### config.mk
export PLATFORM = asap7
export DESIGN_NAME = cpu_exec_stage
export DESIGN_NICKNAME = d
export VERILOG_FILES = /design/src/rtl/cpu_exec_stage.sv
export SDC_FILE = /design/constraint.sdc
export NUM_CORES = 1
export LEC_CHECK = 0
export BUFFER_PORTS_ARGS = -buffer_cell BUFx2_ASAP7_75t_R
export CORE_MARGIN = 1
export CORE_UTILIZATION = 45
export CORNER = TC
export DETAILED_ROUTE_END_ITERATION = 10
export GPL_ROUTABILITY_DRIVEN = 0
export HOLD_SLACK_MARGIN = 8.0
export PLACE_DENSITY = 0.65
export SKIP_LAST_GASP = 1
export SLEW_MARGIN = 20
export SYNTH_ARGS = -nofsm -noshare
export SYNTH_HDL_FRONTEND = slang
export SYNTH_SLANG_ARGS = --single-unit
### constraint.sdc
# times in ps, capacitances in fF
create_clock -name clk -period 365 [get_ports clk]
set_clock_uncertainty 20 [all_clocks]
set_input_delay 36.5 -clock clk [delete_from_list [all_inputs] [get_ports clk]]
set_output_delay 36.5 -clock clk [all_outputs]
set_load 2 [all_outputs]
### src/rtl/cpu_exec_stage.sv
// cpu_exec_stage: three-cycle execute/writeback stage with a 4x8 register file, driving an external ALU
module cpu_exec_stage (
  input  logic        clk,
  input  logic        rst,
  input  logic        instr_valid,
  input  logic [15:0] instr,
  output logic        instr_ready,
  output logic [7:0]  alu_a,
  output logic [7:0]  alu_b,
  output logic [3:0]  alu_ope,
  output logic        alu_cin,
  input  logic [7:0]  alu_result,
  input  logic        alu_z,
  input  logic        alu_c,
  output logic        z_flag,
  output logic        c_flag,
  output logic        wb_valid,
  output logic [1:0]  wb_reg,
  output logic [7:0]  wb_data,
  output logic        illegal,
  input  logic [1:0]  dbg_sel,
  output logic [7:0]  dbg_data
);
  typedef enum logic [1:0] {IDLE, EXEC, WB} state_t;
  state_t state, state_nx;
  logic [15:0] ir;
  logic [7:0]  rf [4];
  logic [7:0]  hold_data;
  logic        hold_z, hold_c;
  logic [3:0]  op;
  logic [1:0]  rd, rs;
  logic        is_alu, is_ldi, is_cmp, is_ill;
  assign op     = ir[15:12];
  assign rd     = ir[11:10];
  assign rs     = ir[9:8];
  assign is_alu = op >= 4'h1 && op <= 4'hA;
  assign is_ldi = op == 4'hB;
  assign is_cmp = op == 4'hC;
  assign is_ill = op >= 4'hD;
  assign dbg_data = rf[dbg_sel];
  // state register
  always_ff @(posedge clk or posedge rst) begin
    if (rst) state <= IDLE;
    else state <= state_nx;
  end
  // next state and outputs decoded from state and the latched instruction
  always_comb begin
    state_nx    = state;
    instr_ready = 1'b0;
    alu_a       = '0;
    alu_b       = '0;
    alu_ope     = '0;
    alu_cin     = 1'b0;
    wb_valid    = 1'b0;
    wb_reg      = '0;
    wb_data     = '0;
    illegal     = 1'b0;
    case (state)
      IDLE: begin
        instr_ready = 1'b1;
        state_nx    = instr_valid ? EXEC : IDLE;
      end
      EXEC: begin
        alu_a    = rf[rd];
        alu_b    = rf[rs];
        alu_cin  = c_flag;
        alu_ope  = is_alu ? op : (is_cmp ? 4'h2 : 4'h0);
        state_nx = WB;
      end
      WB: begin
        wb_valid = is_alu | is_ldi;
        wb_reg   = rd;
        wb_data  = hold_data;
        illegal  = is_ill;
        state_nx = IDLE;
      end
      default: state_nx = IDLE;
    endcase
  end
  // instruction latch, ALU capture, register write and flag update
  always_ff @(posedge clk or posedge rst) begin
    if (rst) begin
      ir        <= '0;
      hold_data <= '0;
      hold_z    <= 1'b0;
      hold_c    <= 1'b0;
      z_flag    <= 1'b0;
      c_flag    <= 1'b0;
      for (int i = 0; i < 4; i++) rf[i] <= '0;
    end else begin
      if (state == IDLE && instr_valid) ir <= instr;
      if (state == EXEC) begin
        hold_data <= is_ldi ? ir[7:0] : alu_result;
        hold_z    <= alu_z;
        hold_c    <= alu_c;
      end
      if (state == WB) begin
        if (is_alu || is_ldi) rf[rd] <= hold_data;
        if (is_alu || is_cmp) begin
          z_flag <= hold_z;
          c_flag <= hold_c;
        end
      end
    end
  end
endmodule

==> flow_metrics.py, run 1 <==
metrics = {
    "die": {
        "start_util_pct": 45.98,
        "rows": 42,
        "dieArea_um2": 183.4,
        "die_y_um": 13.54,
        "floorplan.io_pins": 75,
        "die-width_um": 13.54,
        "core_area_um2": 130.4,
    },
    "worst_setup_path": {
        "r2r_cells": 4,
        "start_kind": "register",
        "required_ps": 309,
        "arrival_ps": 297,
        "cp_slowest_stage_delay_ps": 70,
        "crit_buf_inv": 4,
        "timing.rr.end": "rf[13]$_DFFE_PP0P_",
        "crit_path_max_fanout": 31,
        "path_cells": "INVx3 > NAND2x2 > INVx1 > BUFx5 > AND4x2 > BUFx2",
        "cp_slowest_cell": "DFFASRHQNx1",
        "reg2reg_from": "ir[14]$_DFFE_PP0P_",
        "critPathKind": "register to output pin",
        "critical_path.top_delay_family": "buffers and inverters",
        "rrSetupSlack_ps": 59,
        "cp.depth": 6,
        "crit_path_end_kind": "output pin",
    },
    "route": {
        "viasPerCell": 6.569,
        "dr.pass1.iters": 4,
        "vias": 4730,
        "wl_per_cell_um": 1.803,
        "antenna_left": 0,
        "drt-initial-drc-count": 54,
        "routed_wl_um": 1298,
        "drc": 0,
    },
    "logic_synthesis": {
        "syn_avg_cell_area_um2": 0.1357,
        "yosysTopAreaCellShare_pct": 39.19,
        "synth_seq_cells": 62,
        "netlist_area_um2": 59.97,
        "ys_top_cells_by_area": "DFFASRHQNx1 39%, OA21x2 11%, OA211x2 9.3%",
        "yosysWarningCount": 1,
        "ys_seq_area_share_pct": 39.19,
        "synthArstFlopShare_pct": 100.0,
        "synth_ff_type": "DFFASRHQNx1",
        "synthCells": 442,
        "synth.distinct_cells": 29,
        "netlist.top_cell.by_area": "DFFASRHQNx1",
        "synth_common_cells": "62 x DFFASRHQNx1, 62 x OA21x2, 54 x NAND2x1",
    },
    "place": {
        "io_buffers": 74,
        "dpl.hpwl_um": 952.6,
        "dp_cells": 634,
        "placed_area_um2": 67.29,
        "dp_slack_ps": 55.83,
    },
    "timing": {
        "min_period_ps": 353.9,
        "rsz0062_at_grt": "yes",
        "hold_viol": 0,
        "slew_headroom_pct": 51.87,
        "max_freq_mhz": 2825,
        "tightest_slew_ps": 154.0,
        "setup_ws_ps": 11.07,
        "maxSlewViolCount": 0,
        "fin_crit_sh_pct": 96.97,
        "setup_viol": 0,
    },
    "grt": {
        "grt_max_degree": 35,
        "grt_overflow": 0,
        "grtUsagem3_pct": 17.53,
        "top_usage_layer": "M2",
        "m2_usage_pct": 20.62,
        "gr-usage-m4_pct": 2.672,
        "grt_pass1_wl_um": 2066,
        "grt_usage_pct": 8.859,
        "grt_pass1_vias": 4232,
    },
    "finish": {
        "fin_cells": 720,
        "utilization_pct": 57.30,
        "synthToLayoutAreaGrowth_pct": 24.63,
        "final_cell_area_um2": 74.74,
        "n_antenna_cell": 0,
        "n_fill_cell": 714,
        "drive_gt1_share_pct": 48.74,
        "multi_input_area_um2": 29.67,
        "ff_latch_area_um2": 23.50,
        "nNetsFinal": 662,
    },
    "worst_hold_path": {
        "holdPathStages": 5,
        "worst_hold_path.endpoint": "hold_data[7]$_DFFE_PP0P_",
        "hold_start": "alu_result[7]",
        "hold_class": "input port to register",
    },
    "clock_tree": {
        "clock_path_buffers": 2,
        "clockRootBuffer": "BUFx4",
        "h-tree-depth": 3,
        "cts_tree": "built",
        "clock_sinks": 62,
        "cts_made_buffers": 9,
        "clk_pin_slew_ps": 20,
        "insertion_delay_ps": 62,
    },
    "flow_run": {
        "cap_violations": 0,
    },
    "power_and_ir_drop": {
        "power_leakage_nw": 53.46,
        "vdd_drop_max_mv": 4.313,
        "p_per_area_nw_per_um2": 14800,
        "power.total_mw": 1.106,
    },
    "run_status": {
        "outcome": "finished clean",
    },
}
==> registers in the layout, indices dropped and copies added (netlist names) <==
signal and flops:
c_flag 1, hold_z 1, rf 32, z_flag 1, state 2, ir 16, hold_data 8, hold_c 1
==> routing by layer <==
layer	wire length, um	vias to the layer above
M1	-	1822
M2	505	2621
M3	642	252
M4	117	33
M5	31	2
M6	1	0
M7	0	-
==> cell type report <==
type                            instances  area share [%]
Clock buffer                           15           2.614
Clock inverter                          1         0.09754
Inverter                               49           2.985
Multi-Input combinational cell        289           39.70
Sequential cell                        62           31.45
Tap cell                               84           3.277
Tie cell                               62           3.629
Timing Repair Buffer                  158           16.25
==> cell usage in the layout, fill, tap and decap left out, types with 3 or more instances in the layout <==
cell type / Yosys / layout
AND2x2: 11 / 11
AND3x1: 6 / 6
AND4x2: 3 / 3
AO21x1: 24 / 24
AOI21x1: 40 / 40
BUFx10: 0 / 3
BUFx2: 20 / 138
BUFx3: 5 / 15
BUFx4: 0 / 9
BUFx6f: 4 / 5
DFFASRHQNx1: 62 / 62
INVx1: 47 / 45
INVx3: 2 / 3
NAND2x1: 54 / 54
NOR2x1: 17 / 17
NOR2x2: 4 / 4
OA211x2: 48 / 48
OA21x2: 62 / 62
OR4x1: 8 / 8
OR5x1: 3 / 3
TIEHIx1: 1 / 62
==> worst min-delay path: cells and delay by family <==
kind	cells	cell delay [ps]
compound gates	2	32
buf+inv	3	38
==> cell families (layout without fill, tap and decap cells) <==
family | count (synthesis) | after routing | share of synthesized area (%)
compound gates | 175 | 175 | 31.46
simple gates | 114 | 114 | 18.02
buf+inv | 90 | 223 | 11.26
flops | 62 | 62 | 39.19
other cells | 1 | 62 | 0.07294
==> how the worst max path moves through the flow <==
stage,from,end,slack (ps)
6_report,state[0]$_DFF_PP0_,alu_ope[3],11
2_1_floorplan,ir[12]$_DFFE_PP0P_,rf[22]$_DFFE_PP0P_,82
3_3_place_gp,state[1]$_DFF_PP0_,hold_data[1]$_DFFE_PP0P_,56
3_5_place_dp,state[1]$_DFF_PP0_,hold_data[1]$_DFFE_PP0P_,56
5_1_grt,state[0]$_DFF_PP0_,alu_ope[3],-0.8
4_1_cts,state[0]$_DFF_PP0_,alu_ope[3],0.6
==> repair_timing <==
item	4_1_cts	5_1_grt
setup buffers	5	2
hold buffers	52	11
endpoints found under the hold margin	59	11
resized for setup	0	3
setup endpoints to repair	20	13
==> metrics by stage <==
stage	hold slack, ps	TNS, ps
after floorplan	27.17	0
after global placement	43.59	0
after detailed placement	43.75	0
after CTS	8.304	0
after global routing	8.232	-0.7641
final	11.04	0
==> where the power goes <==
| group | leakage [nW] | internal (mW) | total, mW | switching (mW) |
|---|---|---|---|---|
| registers | 11.5 | 0.318 | 0.436 | 0.119 |
| logic | 39.4 | 0.269 | 0.498 | 0.229 |
| clock network | 2.62 | 0.100 | 0.171 | 0.0712 |
| total | 53.5 | 0.687 | 1.11 | 0.419 |
Power figures use the tool's default switching activity.
==> run 2, diff against run 1 <==
ABC_AREA = 1   (was default)
ABC_CLOCK_PERIOD_IN_PS = 365   (was default)
==> run 2 against run 1 <==
  * Combinational power increased by 6.4%
  * Critical path depth unchanged
  * Fmax decreased by 0.46%
  * Critical path type unchanged
  * Die area increased by 1.4%
==> flow_metrics.py, run 2 <==
metrics = {
    "worst_setup_path": {
        "timing.rr.end": "rf[31]$_DFFE_PP0P_",
        "path_cells": "BUFx3 > NOR2x1 > BUFx3 > AO22x1 > OA21x2 > BUFx2",
        "cp_slowest_stage_delay_ps": 68,
        "arrival_ps": 299,
        "start_kind": "register",
        "cp_slowest_cell": "DFFASRHQNx1",
        "critPathMostFrequentCell": "BUFx3",
        "r2r_cells": 7,
        "crit_path_end_kind": "output pin",
        "rrSetupSlack_ps": 45,
        "crit_path_max_fanout": 24,
        "critPathKind": "register to output pin",
        "required_ps": 309,
        "reg2reg_from": "ir[14]$_DFFE_PP0P_",
    },
    "logic_synthesis": {
        "netlist.top_cell.by_area": "DFFASRHQNx1",
        "synth.distinct_cells": 24,
        "yosysTopAreaCellShare_pct": 38.55,
        "synthArstFlopShare_pct": 100.0,
        "synth_ff_type": "DFFASRHQNx1",
        "yosysMostFrequentCell": "AO21x1",
        "synth_seq_cells": 62,
        "syn_avg_cell_area_um2": 0.1331,
        "ys_top_cells_by_area": "DFFASRHQNx1 39%, AO21x1 13%, AOI21x1 8.0%",
        "ys_seq_area_share_pct": 38.55,
        "synthCells": 458,
        "netlist_area_um2": 60.97,
        "synth_common_cells": "90 x AO21x1, 62 x DFFASRHQNx1, 54 x NOR2x1",
        "yosysWarningCount": 1,
    },
    "timing": {
        "rsz0062_at_grt": "yes",
        "setup_viol": 0,
        "slew_headroom_pct": 49.78,
        "setup_ws_ps": 9.425,
        "fin_crit_sh_pct": 97.42,
        "hold_viol": 0,
        "maxSlewViolCount": 0,
        "tightest_slew_ps": 160.7,
        "max_freq_mhz": 2812,
        "min_period_ps": 355.6,
    },
    "finish": {
        "ff_latch_area_um2": 23.50,
        "fin_cells": 757,
        "n_antenna_cell": 0,
        "layout_commonest_cell": "BUFx2",
        "utilization_pct": 58.90,
        "top_regs": "rf: 32 flops, ir: 16 flops, hold_data: 8 flops",
        "final_cell_area_um2": 77.55,
        "largest_register_ffs": 32,
        "n_fill_cell": 764,
        "layout_common_cells": "155 x BUFx2, 90 x AO21x1, 62 x DFFASRHQNx1, 62 x TIEHIx1, 53 x NOR2x1",
        "synthToLayoutAreaGrowth_pct": 27.19,
        "multi_input_area_um2": 31.45,
        "drive_gt1_share_pct": 36.85,
        "top_register": "rf",
        "nNetsFinal": 700,
    },
    "grt": {
        "grt_usage_pct": 9.653,
        "grt_pass1_wl_um": 2252,
        "grt_pass1_vias": 4603,
        "grt_max_degree": 63,
        "grt_overflow": 0,
    },
    "route": {
        "antenna_left": 0,
        "vias": 4914,
        "routed_wl_um": 1375,
        "viasPerCell": 6.491,
        "dr.pass1.iters": 3,
        "drc": 0,
        "drt-initial-drc-count": 86,
        "wl_per_cell_um": 1.816,
    },
    "worst_hold_path": {
        "worst_hold_path.endpoint": "state[0]$_DFF_PP0_",
        "holdPathStages": 4,
        "hold_class": "input port to register",
        "hold_start": "instr_valid",
    },
    "clock_tree": {
        "clock_sinks": 62,
        "h-tree-depth": 3,
        "insertion_delay_ps": 62,
        "clk_pin_slew_ps": 22,
        "clockRootBuffer": "BUFx4",
        "cts_tree": "built",
        "clock_path_buffers": 2,
        "cts_made_buffers": 9,
    },
    "die": {
        "start_util_pct": 46.31,
        "die_y_um": 13.64,
        "dieArea_um2": 186.1,
        "floorplan.io_pins": 75,
        "core_area_um2": 131.7,
        "die-width_um": 13.64,
        "rows": 42,
    },
    "power_and_ir_drop": {
        "power.total_mw": 1.085,
        "vdd_drop_max_mv": 3.809,
        "p_per_area_nw_per_um2": 13990,
        "power_leakage_nw": 52.71,
    },
    "place": {
        "placed_area_um2": 68.99,
        "dp_slack_ps": 50.75,
        "dp_cells": 654,
        "io_buffers": 74,
        "dpl.hpwl_um": 981.5,
    },
    "run_status": {
        "outcome": "finished clean",
    },
    "flow_run": {
        "cap_violations": 0,
    },
}
run 2: cell types whose count changed after synthesis, sizes merged, moves of 4 or more:
| cell | change |
|---|---|
| OA211 | -48 |
| AO21 | +66 |
| OR5 | -4 |
| INV | +4 |
| OA21 | -54 |
| AND3 | +33 |
| NOR2 | +54 |
| OAI22 | +8 |
| OAI21 | +4 |
| OR4 | -8 |
| AND2 | -8 |
| AO22 | +16 |
| BUF | -5 |
| NAND2 | -39 |
run 2: worst max-delay path by stage:
stage                        from  slack [ps]                  to  cells past startpoint
5_1_grt        ir[10]$_DFFE_PP0P_        -0.4            alu_a[2]                      6
3_3_place_gp   ir[15]$_DFFE_PP0P_          56  rf[23]$_DFFE_PP0P_                      6
2_1_floorplan  ir[12]$_DFFE_PP0P_         105   rf[0]$_DFFE_PP0P_                      7
3_5_place_dp   ir[15]$_DFFE_PP0P_          51   rf[7]$_DFFE_PP0P_                      6
6_report       ir[10]$_DFFE_PP0P_           9            alu_a[7]                      6
4_1_cts        ir[15]$_DFFE_PP0P_           4            wb_valid                      5
run 2: per-stage QoR:
| step | TNS [ps] | hold slack, ps |
|---|---|---|
| 6_report | 0 | 16.77 |
| 3_3_place_gp | 0 | 41.02 |
| 3_5_place_dp | 0 | 41.23 |
| 4_1_cts | 0 | 14.51 |
| 5_1_grt | -0.4196 | 12.74 |
| 2_1_floorplan | 0 | 23.00 |
run 2: final cells by class:
type	count	share of cell area, %
multi-input combinational	306	40.55
sequential	62	30.31
timing repair buffer	175	17.15
tie	62	3.497
tap	84	3.158
inverter	53	3.102
clock buffer	13	2.030
clock inverter	2	0.2068
run 2: timing repair:
item,in CTS,in global routing
hold buffers,80,1
endpoints found under the setup margin,8,9
setup buffers,2,5
endpoints found under the hold margin,89,3
gates resized for setup,3,2
run 2: logic make-up after synthesis:
family | synth area share [%]
AND/OR/NAND/NOR | 22.60
flip-flops | 38.55
other | 0.07174
AO/OA/AOI/OAI | 28.69
buffers and inverters | 10.09
run 2: critical path, delay by kind of cell, from the launching register on:
kind	cells	cell delay (ps)
AO/OA/AOI/OAI	2	61
buffers and inverters	3	86
flip-flops	1	68
AND/OR/NAND/NOR	1	11
run 2: power by group:
group,switching (mW),internal (mW)
Clock,0.0729,0.0811
Sequential,0.0939,0.307
Combinational,0.291,0.239
Total,0.457,0.627
run 2: per-layer routing:
layer	track usage (%)	vias up	wire, um
M1	-	1882	-
M2	23.53	2693	553
M3	18.29	281	659
M4	2.012	58	109
M5	3.565	0	52
M6	0	0	0
M7	0	-	0
